[src/rtl/buzzer_scheduler_if.sv]
// Request/response bundle between the clock controller, key logic and the buzzer scheduler.
// The scheduler sits on the slave side; the requesting logic sits on the master side.
interface buzzer_scheduler_if;
    logic       tick_ms;
    logic       alarm_req;
    logic       chime_req;
    logic       click_req;
    logic       buzzer_en;
    logic       busy;
    logic [1:0] active_src;
    logic       alarm_timeout;

    modport master (
        output tick_ms, alarm_req, chime_req, click_req,
        input  buzzer_en, busy, active_src, alarm_timeout
    );

    modport slave (
        input  tick_ms, alarm_req, chime_req, click_req,
        output buzzer_en, busy, active_src, alarm_timeout
    );
endinterface

[src/rtl/buzzer_scheduler.sv]
// Shares one buzzer between alarm, hourly chime and key click by fixed priority,
// turning each granted request into a beep pattern timed by the 1 ms tick.
module buzzer_scheduler #(
    parameter int ALARM_ON_MS     = 250,
    parameter int ALARM_OFF_MS    = 250,
    parameter int ALARM_MAX_BEEPS = 120,
    parameter int CHIME_ON_MS     = 100,
    parameter int CHIME_OFF_MS    = 100,
    parameter int CHIME_BEEPS     = 2,
    parameter int CLICK_MS        = 30
) (
    input  logic               clk,
    input  logic               rst,
    buzzer_scheduler_if.slave  bus
);
    typedef enum logic [2:0] {
        S_IDLE    = 3'd0,
        S_ALM_ON  = 3'd1,
        S_ALM_OFF = 3'd2,
        S_CHM_ON  = 3'd3,
        S_CHM_OFF = 3'd4,
        S_CLICK   = 3'd5
    } state_t;

    localparam logic [15:0] ALM_ON_LAST  = 16'(ALARM_ON_MS - 1);
    localparam logic [15:0] ALM_OFF_LAST = 16'(ALARM_OFF_MS - 1);
    localparam logic [15:0] ALM_BEEP_LAST = 16'(ALARM_MAX_BEEPS - 1);
    localparam logic [15:0] CHM_ON_LAST  = 16'(CHIME_ON_MS - 1);
    localparam logic [15:0] CHM_OFF_LAST = 16'(CHIME_OFF_MS - 1);
    localparam logic [15:0] CHM_BEEP_LAST = 16'(CHIME_BEEPS - 1);
    localparam logic [15:0] CLICK_LAST   = 16'(CLICK_MS - 1);

    state_t      state_q, state_d;
    logic [15:0] phase_q, phase_d;
    logic [15:0] alm_beeps_q, alm_beeps_d;
    logic [15:0] chm_beeps_q, chm_beeps_d;
    logic        chime_prev_q, chime_prev_d;
    logic        chime_pend_q, chime_pend_d;
    logic        click_pend_q, click_pend_d;
    logic        mute_q, mute_d;
    logic        buzzer_q, buzzer_d;
    logic        busy_q, busy_d;
    logic [1:0]  src_q, src_d;
    logic        timeout_q, timeout_d;

    logic        alarm_eff, chime_set, click_set, chime_avail, click_avail;
    logic        chime_take, click_take, phase_end;
    logic [15:0] phase_last;

    always_comb begin
        alarm_eff   = bus.alarm_req & ~mute_q;
        chime_set   = bus.chime_req & ~chime_prev_q &
                      ~((state_q == S_CHM_ON) || (state_q == S_CHM_OFF));
        click_set   = bus.click_req & (state_q != S_CLICK);
        chime_avail = chime_pend_q | chime_set;
        click_avail = click_pend_q | click_set;

        case (state_q)
            S_ALM_ON:  phase_last = ALM_ON_LAST;
            S_ALM_OFF: phase_last = ALM_OFF_LAST;
            S_CHM_ON:  phase_last = CHM_ON_LAST;
            S_CHM_OFF: phase_last = CHM_OFF_LAST;
            S_CLICK:   phase_last = CLICK_LAST;
            default:   phase_last = 16'd0;
        endcase
        phase_end = bus.tick_ms && (phase_q == phase_last);

        state_d     = state_q;
        alm_beeps_d = alm_beeps_q;
        chm_beeps_d = chm_beeps_q;
        timeout_d   = 1'b0;
        chime_take  = 1'b0;
        click_take  = 1'b0;

        case (state_q)
            S_IDLE: begin
                if (alarm_eff) begin
                    state_d     = S_ALM_ON;
                    alm_beeps_d = 16'd0;
                end else if (chime_avail) begin
                    state_d     = S_CHM_ON;
                    chm_beeps_d = 16'd0;
                    chime_take  = 1'b1;
                end else if (click_avail) begin
                    state_d    = S_CLICK;
                    click_take = 1'b1;
                end
            end
            S_ALM_ON: begin
                if (!alarm_eff)     state_d = S_IDLE;
                else if (phase_end) state_d = S_ALM_OFF;
            end
            S_ALM_OFF: begin
                if (!alarm_eff) begin
                    state_d = S_IDLE;
                end else if (phase_end) begin
                    if (alm_beeps_q == ALM_BEEP_LAST) begin
                        state_d   = S_IDLE;
                        timeout_d = 1'b1;
                    end else begin
                        state_d     = S_ALM_ON;
                        alm_beeps_d = alm_beeps_q + 16'd1;
                    end
                end
            end
            S_CHM_ON, S_CHM_OFF, S_CLICK: begin
                // Alarm preemption discards the running chime/click for good.
                if (alarm_eff) begin
                    state_d     = S_ALM_ON;
                    alm_beeps_d = 16'd0;
                end else if (phase_end) begin
                    if (state_q == S_CLICK) begin
                        state_d = S_IDLE;
                    end else if (state_q == S_CHM_OFF) begin
                        state_d = S_CHM_ON;
                    end else if (chm_beeps_q == CHM_BEEP_LAST) begin
                        state_d = S_IDLE;
                    end else begin
                        state_d     = S_CHM_OFF;
                        chm_beeps_d = chm_beeps_q + 16'd1;
                    end
                end
            end
            default: state_d = S_IDLE;
        endcase

        // Entering a pattern consumes its request; a fresh request on top of an old one survives.
        chime_pend_d = chime_take ? (chime_pend_q & chime_set) : chime_avail;
        click_pend_d = click_take ? (click_pend_q & click_set) : click_avail;
        mute_d       = timeout_d | (mute_q & bus.alarm_req);
        chime_prev_d = bus.chime_req;
        phase_d      = (state_d != state_q) ? 16'd0 : phase_q + 16'(bus.tick_ms);

        buzzer_d = (state_d == S_ALM_ON) || (state_d == S_CHM_ON) || (state_d == S_CLICK);
        busy_d   = (state_d != S_IDLE);
        case (state_d)
            S_ALM_ON, S_ALM_OFF: src_d = 2'd1;
            S_CHM_ON, S_CHM_OFF: src_d = 2'd2;
            S_CLICK:             src_d = 2'd3;
            default:             src_d = 2'd0;
        endcase
    end

    always_ff @(posedge clk or posedge rst) begin
        if (rst) begin
            state_q      <= S_IDLE;
            phase_q      <= 16'd0;
            alm_beeps_q  <= 16'd0;
            chm_beeps_q  <= 16'd0;
            chime_prev_q <= 1'b0;
            chime_pend_q <= 1'b0;
            click_pend_q <= 1'b0;
            mute_q       <= 1'b0;
            buzzer_q     <= 1'b0;
            busy_q       <= 1'b0;
            src_q        <= 2'd0;
            timeout_q    <= 1'b0;
        end else begin
            state_q      <= state_d;
            phase_q      <= phase_d;
            alm_beeps_q  <= alm_beeps_d;
            chm_beeps_q  <= chm_beeps_d;
            chime_prev_q <= chime_prev_d;
            chime_pend_q <= chime_pend_d;
            click_pend_q <= click_pend_d;
            mute_q       <= mute_d;
            buzzer_q     <= buzzer_d;
            busy_q       <= busy_d;
            src_q        <= src_d;
            timeout_q    <= timeout_d;
        end
    end

    assign bus.buzzer_en     = buzzer_q;
    assign bus.busy          = busy_q;
    assign bus.active_src    = src_q;
    assign bus.alarm_timeout = timeout_q;
endmodule
[src/flat_wrapper.sv]
// flat-port wrapper written by rule: the top's interface ports become plain ports
module buzzer_scheduler_flat 
#(
    parameter int ALARM_ON_MS     = 250,
    parameter int ALARM_OFF_MS    = 250,
    parameter int ALARM_MAX_BEEPS = 120,
    parameter int CHIME_ON_MS     = 100,
    parameter int CHIME_OFF_MS    = 100,
    parameter int CHIME_BEEPS     = 2,
    parameter int CLICK_MS        = 30
)
  (clk, rst, bus_tick_ms, bus_alarm_req, bus_chime_req, bus_click_req, bus_buzzer_en, bus_busy, bus_active_src, bus_alarm_timeout);
  buzzer_scheduler_if bus_i ();
  input  logic clk;
  input  logic rst;
  input wire logic [$bits(bus_i.tick_ms)-1:0] bus_tick_ms;
  input wire logic [$bits(bus_i.alarm_req)-1:0] bus_alarm_req;
  input wire logic [$bits(bus_i.chime_req)-1:0] bus_chime_req;
  input wire logic [$bits(bus_i.click_req)-1:0] bus_click_req;
  output wire logic [$bits(bus_i.buzzer_en)-1:0] bus_buzzer_en;
  output wire logic [$bits(bus_i.busy)-1:0] bus_busy;
  output wire logic [$bits(bus_i.active_src)-1:0] bus_active_src;
  output wire logic [$bits(bus_i.alarm_timeout)-1:0] bus_alarm_timeout;
  assign bus_i.tick_ms = bus_tick_ms;
  assign bus_i.alarm_req = bus_alarm_req;
  assign bus_i.chime_req = bus_chime_req;
  assign bus_i.click_req = bus_click_req;
  assign bus_buzzer_en = bus_i.buzzer_en;
  assign bus_busy = bus_i.busy;
  assign bus_active_src = bus_i.active_src;
  assign bus_alarm_timeout = bus_i.alarm_timeout;
  buzzer_scheduler #(.ALARM_ON_MS(ALARM_ON_MS), .ALARM_OFF_MS(ALARM_OFF_MS), .ALARM_MAX_BEEPS(ALARM_MAX_BEEPS), .CHIME_ON_MS(CHIME_ON_MS), .CHIME_OFF_MS(CHIME_OFF_MS), .CHIME_BEEPS(CHIME_BEEPS), .CLICK_MS(CLICK_MS)) u_core (.clk(clk), .rst(rst), .bus(bus_i));
endmodule
[config.mk]
export PLATFORM = asap7
export DESIGN_NAME = buzzer_scheduler_flat
export DESIGN_NICKNAME = d
export VERILOG_FILES = /design/src/rtl/buzzer_scheduler_if.sv /design/src/rtl/buzzer_scheduler.sv /design/src/flat_wrapper.sv
export SDC_FILE = /design/constraint.sdc
export NUM_CORES = 1
export LEC_CHECK = 0
export BUFFER_PORTS_ARGS = -buffer_cell BUFx2_ASAP7_75t_R
export CAP_MARGIN = 15
export CORE_UTILIZATION = 45
export CORNER = BC
export CTS_CLUSTER_SIZE = 12
export DETAILED_ROUTE_END_ITERATION = 8
export SKIP_CTS_REPAIR_TIMING = 1
export SLEW_MARGIN = 20
export SYNTH_ARGS = -nofsm -noshare
export SYNTH_HDL_FRONTEND = slang
export SYNTH_SLANG_ARGS = --single-unit
export TNS_END_PERCENT = 20
[constraint.sdc]
# times in ps, capacitances in fF
create_clock -name clk -period 840 [get_ports clk]
set_input_delay 126 -clock clk [delete_from_list [all_inputs] [get_ports clk]]
set_output_delay 126 -clock clk [all_outputs]
set_load 10 [all_outputs]
After elaboration in Yosys (flattened, before gate mapping)
Index checks and enable logic that the tools add are counted.
{ "word_totals": {"register_bits": 60, "wordCells": 113} }
{ "classes": {"addsub": 3, "n_eq_ne": 26, "bitwise": 13, "muxes": 43, "n_reduce_logical": 16} }
{ "op_table": {"columns": ["operator", "count"], "rows": [
  ["$mux W16", 12],
  ["$pmux W16 S2", 2],
  ["$mux W3", 12],
  ["$add A16 B1 Y16 const B", 2],
  ["$pmux W8 S3", 1],
  ["$add A16 B1 Y16", 1],
  ["$eq A16 B1 Y1 const B", 1],
  ["$eq A16 B7 Y1 const B", 1],
  ["$eq A16 B8 Y1", 1],
  ["$mux W1", 14],
  ["$eq A3 B2 Y1 const B", 4],
  ["$eq A3 B3 Y1 const B", 4],
  ["$ne A2 B2 Y1 const B", 6],
  ["$pmux W3 S4", 1],
  ["$ne A2 B1 Y1 const B", 5],
  ["$reduce_and A8 Y1", 1],
  ["$reduce_or A2 Y1", 4],
  ["$and A1 B1 Y1", 7],
  ["$eq A3 B1 Y1 const B", 2],
  ["$pmux W2 S3", 1],
  ["$reduce_and A5 Y1", 1],
  ["$reduce_bool A2 Y1", 2],
  ["$reduce_or A4 Y1", 1],
  ["$logic_not A3 Y1", 1],
  ["8 further kinds", 14]
]} }

Longest topological paths before layout
Gate-level depths: netlist of the first run.
{ "logic_depth": {"depth_word": 11, "depth_mapped": 10, "mapped_depth_nobuf": 8} }

Worst setup path after synthesis of the first run
OpenSTA, ideal clock, no wires.
{ "synth_path": {"kind": "input-to-reg", "from": "input port bus_tick_ms", "to": "register u_core.phase_q[15]", "required_ps": 825.1, "slack_ps": 468.1, "setup_ps": 14.9, "path_stages": 8, "arrival_ps": 357.0, "path_cell_list": "INVx1 -> OR4x1 -> OR5x1 -> OR5x1 -> OR3x1 -> OR3x1 -> XOR2x2 -> AND4x2"} }
{ "synth_between": {"elab_chain_cells": 6, "word_cells_on_any_way": 11, "cone_classes": "add/sub (1); eq/ne (1); mux (8); reduce/logical (1)"} }
{ "synth_rtl": {"columns": ["element", "line_no", "rtl"], "rows": [
  ["start, declared", "flat_wrapper.sv:16", "input wire logic [$bits(bus_i.tick_ms)-1:0] bus_tick_ms;"],
  ["parallel branches: the longest is 5 deep, another holds $add A16 B1 Y16", null, null],
  ["$mux W16 (*)", "buzzer_scheduler.sv:132", "phase_d = (state_d != state_q) ? 16'd0 : phase_q + 16'(bus.tick_ms);"],
  ["via u_core.phase_d[15]", "buzzer_scheduler.sv:34", "logic [15:0] phase_q, phase_d;"],
  ["end signal, assigned", "buzzer_scheduler.sv:160", "phase_q <= phase_d;"],
  ["end, declared", "buzzer_scheduler.sv:34", null]
]} }
Mark *: on every way through the listed nets, which the timed path passes.
A chain may end at the register's enable or synchronous reset.

Final worst setup path of the first run
{ "layout_path": {"from": "register u_core.state_q[1]", "to": "register u_core.alm_beeps_q[11]"} }
{ "layout_between": {"elab_chain_cells": 7, "word_cells_on_any_way": 19, "cone_classes": "eq/ne (10); mux (2); reduce/logical (7)"} }
{ "layout_rtl": {"columns": ["element", "line_no", "rtl"], "rows": [
  ["start, declared", "buzzer_scheduler.sv:33", "state_t state_q, state_d;"],
  ["start signal, assigned", "buzzer_scheduler.sv:159", "state_q <= state_d;"],
  ["$eq A3 B1 Y1, or another cell as far along", "buzzer_scheduler.sv:58", "case (state_q)"],
  ["$reduce_or A2 Y1 (no line)", null, null],
  ["$pmux W8 S3", "buzzer_scheduler.sv:58", null],
  ["$eq A16 B8 Y1", "buzzer_scheduler.sv:66", "phase_end = bus.tick_ms && (phase_q == phase_last);"],
  ["$logic_and A1 B1 Y1", "buzzer_scheduler.sv:66", null],
  ["$ne A2 B1 Y1 (no line)", null, null],
  ["$reduce_and A5 Y1 (no line)", null, null],
  ["end signal, assigned", "buzzer_scheduler.sv:161", "alm_beeps_q <= alm_beeps_d;"],
  ["end, declared", "buzzer_scheduler.sv:35", "logic [15:0] alm_beeps_q, alm_beeps_d;"]
]} }
Several ways; a longest one is shown, not always the timed one.

==> impl_metrics.toml, run 1 <==
[run_status]
outcome = "complete, no violations"

[die]
fp.dieH_um = 13.2
fp.dieW_um = 13.2
core_area_um2 = 123
num_io_pins = 11
die-area_um2 = 174
initial_core_util_pct = 45.7
fp-row-count = 41

[sta]
max_freq_mhz = 2810
slew_headroom_pct = 56.1
post-route-period-util_pct = 42.4
drv_slew = 0
rsz0062_at_grt = "false"
finalCriticalPeriod_ps = 356
final-setup-viol-count = 0
finClkSkew_ps = 2.89
tightest_slew_ps = 141
final.setup.tns_ps = 0
hold_violations = 0

[power_and_ir_drop]
peakVddDrop_v = 0.00192
p_per_area_nw_per_um2 = 6410
leakage_nw = 31.1

[placement]
dpl-instance-area_um2 = 60.3
gp_congestion = 0.560
dp_hpwl_um = 699
port_buffers = 10

[global_route]
grt_pass1_wl_um = 1630
grt_pass1_vias = 3447
overflow = 0
grt_start_max_net_pins = 60
grtUsageTotal_pct = 7.20

[synthesis]
synth_seq_area_share_pct = 39.8
yosys.area.top_type_share_pct = 39.8
yosys_warnings = 1
ys_seq_elements = 59
synth-xor-area-share_pct = 7.21
synthFlopType = "DFFASRHQNx1"
synth_top_cells_by_area = "DFFASRHQNx1 (40%), OAI21x1 (6.2%), XOR2x2 (4.0%), AND4x2 (3.5%), OR3x1 (3.3%)"
syn_inst = 376
synthArstFlopShare_pct = 100
ys_types = 49
synth.avg_cell_area_um2 = 0.150
synth-simple-area-share_pct = 29.4
synth_fa_ha_area_share_pct = 0.233
synth_area_leader_cell = "DFFASRHQNx1"
synth_compound_area_share_pct = 18.2
netlist_area_um2 = 56.3
synth_comb_area_leader = "simple AND/OR/NAND/NOR gates"

[clock_tree]
insertion_delay_ps = 47
clk_pin_slew_ps = 15
cts_tree = "done"
cts_num_sinks = 59
cts_buffers = 9
cts_buffer_depth = 2
h-tree-depth = 3
cts_root_buf = "BUFx4"

[final_layout]
area_growth_syn_to_layout_pct = 10.7
drive_above_1_share_pct = 31.5
diodes = 0
finalInstanceArea_um2 = 62.2
nets = 446

[setup_path]
cp-start-kind = "flop"
reg2reg_from = "u_core.state_q[1]$_DFF_PP0_"
required_ps = 872
ff2ff_setup_slack_ps = 484
crit_fanout = 15
endpoint = "u_core.alm_beeps_q[11]$_DFFE_PP0P_"
end_kind = "flop"
cp_cell_sequence = "NAND2x2 -> NOR2x1 -> OA21x2 -> OR5x1 -> OR4x2 -> AO21x1 -> XOR2x2 -> AND2x2"
slowest_stage = "DFFASRHQNx1"
r2r_cells = 8
crit_start = "u_core.state_q[1]$_DFF_PP0_"
slowest_delay_ps = 88
worstPathArrival_ps = 389
reg2reg_to = "u_core.alm_beeps_q[11]$_DFFE_PP0P_"
path_class = "flop to flop"

[worst_hold_path]
hold_class = "flop to flop"

[drt]
drt_iter0_drc = 72
ant_nets = 0
first_pass_iters = 4
wirelength_um = 991
dr_total_vias = 3723
post_drt_via_cell_ratio = 7.06
wire_per_inst_um = 1.88
drc = 0

[job]
maxCapViolations = 0
final cells by class:
| cell class | count | area (um^2) |
|---|---|---|
| Fill cell | 642 | 60.9 |
| Multi-Input combinational cell | 276 | 31.0 |
| Sequential cell | 59 | 22.4 |
| Tie cell | 59 | 2.58 |
| Tap cell | 82 | 2.39 |
| Clock buffer | 13 | 1.68 |
| Inverter | 24 | 1.21 |
| Timing Repair Buffer | 11 | 0.816 |
| Clock inverter | 3 | 0.219 |
how the worst min path moves through the flow:
stage                                             startpoint                                 end  cells past startpoint
after floorplan           u_core.alm_beeps_q[14]$_DFFE_PP0P_  u_core.alm_beeps_q[14]$_DFFE_PP0P_                      1
after global placement    u_core.alm_beeps_q[14]$_DFFE_PP0P_  u_core.alm_beeps_q[14]$_DFFE_PP0P_                      1
after detailed placement  u_core.alm_beeps_q[14]$_DFFE_PP0P_  u_core.alm_beeps_q[14]$_DFFE_PP0P_                      1
after CTS                 u_core.alm_beeps_q[14]$_DFFE_PP0P_  u_core.alm_beeps_q[14]$_DFFE_PP0P_                      1
after global routing       u_core.alm_beeps_q[6]$_DFFE_PP0P_   u_core.alm_beeps_q[6]$_DFFE_PP0P_                      1
final                     u_core.alm_beeps_q[14]$_DFFE_PP0P_  u_core.alm_beeps_q[14]$_DFFE_PP0P_                      1
worst max-delay path: cells and delay by family (launching register included):
family,cells,cell delay (ps)
AND/OR/NAND/NOR,5,150
flip-flops,1,88
AO/OA/AOI/OAI,2,64
XOR/XNOR,1,33
through the flow:
step                setup slack, ps  total power, mW  hold slack (ps)  std cells  utilization, %
detailed placement              444            0.309             42.5        511            49.0
CTS                             486            0.401             43.5        527            50.5
finish                          484            0.399             43.9        527            50.5
global route                    476            0.413             46.0        527            50.5
global placement                446            0.307             42.5        511            49.0
floorplan                       468            0.299             39.7        434               -
where the power goes:
part	internal (mW)	switching (mW)	leakage (nW)
Clock	0.0511	0.0403	1.52
Sequential	0.0867	0.0254	6.09
Combinational	0.0820	0.114	23.5
Total	0.220	0.179	31.1
state kept, by name (all words and copies together) (netlist names), 2 cells and up:
| register | flops |
|---|---|
| u_core.alm_beeps_q | 16 |
| u_core.state_q | 2 |
| u_core.chm_beeps_q | 16 |
| u_core.phase_q | 16 |
| u_core.bus.active_src | 2 |
per-layer routing:
layer | global-route usage, % | wire, um | vias to the layer above | part of all wire (%)
M1 | - | - | 1422 | -
M2 | 17.2 | 419 | 2111 | 42
M3 | 13.8 | 480 | 169 | 48
M4 | 2.01 | 67 | 21 | 6.8
M5 | 2.53 | 23 | 0 | 2.3
M6 | 0 | 0 | 0 | 0
M7 | 0 | 0 | - | 0
layout by cell type (no fill, tap or decap), types with 3 or more instances in the layout:
master,instances
BUFx4,9
NOR3x1,3
AND5x1,4
OR4x2,3
OA211x2,5
NAND2x1,14
NAND3x1,4
INVx1,22
NOR2x1,14
OR5x1,3
DFFASRHQNx1,59
AND3x2,3
BUFx8,3
OAI22x1,7
XNOR2x2,8
AND3x1,20
OR3x2,4
AO21x2,3
OR3x1,21
OR2x2,9
AOI21x1,6
TIEHIx1,59
INVx3,3
AND4x2,17
OA21x2,15
XOR2x2,14
AND2x2,19
AND4x1,9
OAI21x1,30
OR4x1,8
BUFx2,10
AO21x1,14
synthesized netlist by cell type, types with 9 or more instances:
cell type and instances:
AND2x2 19, AO21x1 14, OR3x1 21, AND4x1 9, NOR2x1 14, OAI21x1 30
AND4x2 17, OA21x2 15, NAND2x1 14, OR2x2 9, DFFASRHQNx1 59, XOR2x2 14
AND3x1 20, INVx1 22
logic make-up after synthesis:
kind of cell	count (synthesis)
compound gates	88
xor+xnor	25
other cells	1
fa+ha+maj	1
flops	59
buf+inv	40
simple gates	162
Power figures use the tool's default switching activity.
==> inputs of run 2 (changes only) <==
--- a/config.mk
+++ b/config.mk
@@ -11,6 +11,7 @@
 export CORNER = BC
 export CTS_CLUSTER_SIZE = 12
 export DETAILED_ROUTE_END_ITERATION = 8
+export PLACE_DENSITY = 0.65
 export SKIP_CTS_REPAIR_TIMING = 1
 export SLEW_MARGIN = 20
 export SYNTH_ARGS = -nofsm -noshare
==> constraint.sdc (replaced) <==
# times in ps, capacitances in fF
create_clock -name clk -period 290 [get_ports clk]
set_input_delay 43.5 -clock clk [delete_from_list [all_inputs] [get_ports clk]]
set_output_delay 43.5 -clock clk [all_outputs]
set_load 10 [all_outputs]
==> run 2 against run 1 <==
Register-to-register slack got worse by 480 ps. Clock power grew to 2.7 times the previous value. Critical path depth rose by 1. Combinational power grew to 3.6 times the previous value. Final cell count rose by 8.7%. Via count increased by 7.0%. Core utilization is 3.7 points higher. Non-clock buffer count up 45. Sequential share of layout area is 2.4 points lower. Maximum frequency increased by 24%. Die area is the same. Highest routed layer unchanged.
==> impl_metrics.toml, run 2 (same netlist as run 1, synthesis figures left out) <==
[drt]
drc = 0
dr_total_vias = 3982
wl_m3_um = 542
post_drt_via_cell_ratio = 6.95
m2_length_um = 425
ant_nets = 0
first_pass_iters = 4
wirelength_um = 1070
drt_iter0_drc = 109
wl_m4_um = 77
wire_per_inst_um = 1.87

[setup_path]
slowest_stage = "DFFASRHQNx1"
required_ps = 322
crit_buf_inv = 1
cp_cell_sequence = "BUFx3 -> NOR2x1 -> AO32x1 -> AOI22x1 -> OR5x1 -> OR4x2 -> NAND3x2 -> OR4x2 -> AND4x2"
path_class = "flop to flop"
ff2ff_setup_slack_ps = 3
crit_fanout = 8
crit_top_cell = "OR4x2"
slowest_delay_ps = 56
cp-start-kind = "flop"
crit_family = "simple AND/OR/NAND/NOR gates"
worstPathArrival_ps = 319
end_kind = "flop"

[placement]
gp_congestion = 0.560
dp.cells = 551
dp_hpwl_um = 743
port_buffers = 10
dpl-instance-area_um2 = 64.0

[final_layout]
finalInstanceArea_um2 = 66.8
final_cells = 573
diodes = 0
final_cell_mix = "DFFASRHQNx1 (59), TIEHIx1 (59), BUFx3 (43)"
top_regs = "u_core.alm_beeps_q (16), u_core.chm_beeps_q (16), u_core.phase_q (16)"
area_growth_syn_to_layout_pct = 18.7
drive_above_1_share_pct = 38.9
nets = 493

[power_and_ir_drop]
peakVddDrop_v = 0.00683
p_switching_mw = 0.544
leakage_nw = 37.4
comb_power_share_pct = 57.2
pwr-share-seq_pct = 23.1
switching_share_pct = 43.8
power.total_mw = 1.24
p_per_area_nw_per_um2 = 18600
intPower_mw = 0.699
clock_power_share_pct = 19.7

[sta]
slew_headroom_pct = 56.7
hold_violations = 0
tightest_slew_ps = 139
finClkSkew_ps = 2.63
finalCriticalPeriod_ps = 287
drv_slew = 0
rsz0062_at_grt = "true"
final.setup.tns_ps = 0
max_freq_mhz = 3480
final-setup-viol-count = 0
fin_hold_ws_ps = 8.34
post-route-period-util_pct = 99.0

[global_route]
overflow = 0
grt_start_max_net_pins = 60
grtUsageTotal_pct = 7.40
grt_pass1_wl_um = 1680
grt_pass1_vias = 3560

[die]
die-area_um2 = 174
fp-row-count = 41
num_io_pins = 11
fp.dieH_um = 13.2
initial_core_util_pct = 45.7
fp.dieW_um = 13.2
core_area_um2 = 123

[clock_tree]
cts_num_sinks = 59
insertion_delay_ps = 46
h-tree-depth = 3
cts_buffer_depth = 2
cts_root_buf = "BUFx4"
cts_buffers = 9
clk_pin_slew_ps = 15
cts_tree = "done"

[job]
maxCapViolations = 0

[worst_hold_path]
hold_class = "primary input to flop"

[run_status]
outcome = "complete, no violations"
[run 2: metal layers]
layer / vias up / share of wire [%] / GRT usage (%)
M5: 0 / 2.2 / 3.09
M2: 2272 / 40 / 17.8
M3: 172 / 51 / 14.0
M6: 0 / 0 / 0
M4: 21 / 7.2 / 1.67
M7: - / 0 / 0
M1: 1517 / - / -
[run 2: power by group through the flow]
stage | registers, mW | logic [mW] | clock network [mW]
after floorplan | 0.297 | 0.575 | 0
final | 0.287 | 0.711 | 0.245
after detailed placement | 0.293 | 0.669 | 0
after CTS | 0.287 | 0.671 | 0.250
after global routing | 0.290 | 0.737 | 0.261
after global placement | 0.292 | 0.667 | 0
[run 2: cell type report]
| class | count | area (um^2) |
|---|---|---|
| repair buffers | 56 | 4.86 |
| tie cells | 59 | 2.58 |
| clock inverters | 1 | 0.0729 |
| fillers | 666 | 56.4 |
| well taps | 82 | 2.39 |
| flip-flops and latches | 59 | 22.4 |
| inverters | 24 | 1.21 |
| clock buffers | 14 | 1.65 |
| multi-input cells | 278 | 31.7 |
[run 2: path summary, 6_finish.rpt]
path | depth (start not counted) | from | to
max in group asynchronous | 3 | rst | u_core.state_q[1]$_DFF_PP0_
worst max register to register | 9 | u_core.state_q[1]$_DFF_PP0_ | u_core.phase_q[6]$_DFF_PP0_
min in group asynchronous | 3 | rst | u_core.chm_beeps_q[3]$_DFFE_PP0P_
worst min register to register | 1 | u_core.alm_beeps_q[14]$_DFFE_PP0P_ | u_core.alm_beeps_q[14]$_DFFE_PP0P_
worst max-delay path | 9 | u_core.state_q[1]$_DFF_PP0_ | u_core.phase_q[6]$_DFF_PP0_
worst min-delay path | 2 | bus_chime_req | u_core.chime_prev_q$_DFF_PP0_
[run 2: through the flow]
stage / setup WS, ps / util (%)
after floorplan: -0.353 / -
after global placement: -0.181 / 52.0
after detailed placement: -5.80 / 52.0
after CTS: -8.63 / 53.4
after global routing: -5.48 / 54.2
final: 2.98 / 54.2
==> inputs of run 3 (changes only) <==
--- a/config.mk
+++ b/config.mk
@@ -12,6 +12,7 @@
 export CTS_CLUSTER_SIZE = 12
 export DETAILED_ROUTE_END_ITERATION = 8
 export PLACE_DENSITY = 0.65
+export RECOVER_POWER = 25
 export SKIP_CTS_REPAIR_TIMING = 1
 export SLEW_MARGIN = 20
 export SYNTH_ARGS = -nofsm -noshare
==> run 3 against run 2 <==
Critical path type unchanged. Non-clock buffer count is the same. Clock skew is the same. Largest cell class unchanged. Maximum frequency stayed put. Global-route usage is the same. Sequential share of layout area hardly changed.
==> impl_metrics.toml, run 3 (same netlist as run 1, synthesis figures left out) <==
[run_status]
outcome = "complete, no violations"

[drt]
post_drt_via_cell_ratio = 6.95
first_pass_iters = 4
drt_iter0_drc = 109
wire_per_inst_um = 1.87
drc = 0
m2_length_um = 425
wirelength_um = 1070
dr_total_vias = 3982
wl_m3_um = 542
ant_nets = 0
wl_m4_um = 77

[final_layout]
drive_above_1_share_pct = 38.9
final_cells = 573
final_cell_mix = "DFFASRHQNx1 (59), TIEHIx1 (59), BUFx3 (42)"
area_growth_syn_to_layout_pct = 18.7
seqCellArea_um2 = 22.4
multi_input_area_um2 = 31.7
num-fill-cells = 667
finalInstanceArea_um2 = 66.8
diodes = 0
top_regs = "u_core.alm_beeps_q (16), u_core.chm_beeps_q (16), u_core.phase_q (16)"
nets = 493

[worst_hold_path]
hold_class = "primary input to flop"
hold_path_end = "u_core.chime_prev_q$_DFF_PP0_"
min-delay-start = "bus_chime_req"
min_path_cells = 2

[setup_path]
crit_fanout = 8
reg2reg_from = "u_core.state_q[1]$_DFF_PP0_"
crit_family = "simple AND/OR/NAND/NOR gates"
cp-start-kind = "flop"
slowest_stage = "DFFASRHQNx1"
reg2reg_to = "u_core.phase_q[6]$_DFF_PP0_"
r2r_cells = 9
slowest_delay_ps = 56
cp_cell_sequence = "BUFx3 -> NOR2x1 -> AO32x1 -> AOI22x1 -> OR5x1 -> OR4x2 -> NAND3x2 -> OR4x2 -> AND4x2"
required_ps = 322
ff2ff_setup_slack_ps = 3
worstPathArrival_ps = 319
end_kind = "flop"
crit_buf_inv = 1
crit_top_cell = "OR4x2"
path_class = "flop to flop"

[die]
fp.dieH_um = 13.2
fp.dieW_um = 13.2
initial_core_util_pct = 45.7
num_io_pins = 11
die-area_um2 = 174
core_area_um2 = 123
fp-row-count = 41

[global_route]
grt_pass1_vias = 3560
grtUsageTotal_pct = 7.40
grt_pass1_wl_um = 1680
grt_start_max_net_pins = 60
overflow = 0

[power_and_ir_drop]
leakage_nw = 37.4
peakVddDrop_v = 0.00682
power.total_mw = 1.24
p_per_area_nw_per_um2 = 18600

[placement]
dp_hpwl_um = 743
gp_congestion = 0.560
port_buffers = 10
pre_cts_ws_ps = -5.80
dp.cells = 551
dpl-instance-area_um2 = 64.0

[clock_tree]
clk_pin_slew_ps = 15
cts_buffers = 9
insertion_delay_ps = 46
cts_buffer_depth = 2
cts_root_buf = "BUFx4"
cts_tree = "done"
h-tree-depth = 3
cts_num_sinks = 59

[sta]
slew_headroom_pct = 39.0
hold_violations = 0
final.setup.tns_ps = 0
fin_ws_ps = 2.98
finClkSkew_ps = 2.63
drv_slew = 0
tightest_slew_ps = 195
max_freq_mhz = 3480
post-route-period-util_pct = 99.0
rsz0062_at_grt = "true"
finalCriticalPeriod_ps = 287
final-setup-viol-count = 0

[job]
maxCapViolations = 0
==> run 3: cell types whose count changed in the layout (fill, tap and decap cells not counted) <==
cell   before  now
BUFx2      13   14
BUFx3      43   42
==> run 3: layer usage <==
metal  global-route usage, %  part of all wire [%]  vias up
M5                      3.09                   2.2        0
M1                         -                     -     1517
M2                      17.8                    40     2272
M4                      1.67                   7.2       21
M3                      14.0                    51      172
M6                         0                     0        0
M7                         0                     0        -
==> run 3: cell type report <==
| class | count | share of cell area [%] |
|---|---|---|
| Clock buffer | 14 | 2.47 |
| Sequential cell | 59 | 33.5 |
| Tie cell | 59 | 3.86 |
| Tap cell | 82 | 3.58 |
| Timing Repair Buffer | 56 | 7.25 |
| Clock inverter | 1 | 0.109 |
| Multi-Input combinational cell | 278 | 47.4 |
| Inverter | 24 | 1.81 |
==> run 3: worst max-delay path by stage <==
| stage | slack, ps | end | cells after the start | start |
|---|---|---|---|---|
| floorplan | -0.4 | u_core.phase_q[15]$_DFF_PP0_ | 7 | u_core.phase_q[0]$_DFF_PP0_ |
| global placement | -0.2 | u_core.alm_beeps_q[12]$_DFFE_PP0P_ | 10 | u_core.state_q[1]$_DFF_PP0_ |
| detailed placement | -6 | u_core.alm_beeps_q[12]$_DFFE_PP0P_ | 10 | u_core.state_q[1]$_DFF_PP0_ |
| CTS | -9 | u_core.alm_beeps_q[12]$_DFFE_PP0P_ | 10 | u_core.state_q[1]$_DFF_PP0_ |
| global route | -5 | u_core.alm_beeps_q[12]$_DFFE_PP0P_ | 10 | u_core.state_q[1]$_DFF_PP0_ |
| finish | 3 | u_core.phase_q[6]$_DFF_PP0_ | 9 | u_core.state_q[1]$_DFF_PP0_ |
==> run 3: worst register-to-register path, stage delays in order, from the launching register on <==
cell,delay (ps)
DFFASRHQNx1,56
BUFx3,24
NOR2x1,8
AO32x1,24
AOI22x1,12
OR5x1,32
OR4x2,41
NAND3x2,21
OR4x2,24
AND4x2,32
==> run 3: through the flow <==
| stage | hold slack [ps] | utilization [%] |
|---|---|---|
| 2_1_floorplan | 33.5 | - |
| 3_3_place_gp | 42.5 | 52.0 |
| 3_5_place_dp | 42.0 | 52.0 |
| 4_1_cts | -5.79 | 53.4 |
| 5_1_grt | 4.98 | 54.2 |
| 6_report | 8.34 | 54.2 |
==> run 3: where the power goes <==
group	total, mW	internal [mW]	switching, mW
Clock	0.245	0.138	0.108
Sequential	0.287	0.251	0.0361
Combinational	0.711	0.310	0.401
Total	1.24	0.699	0.544
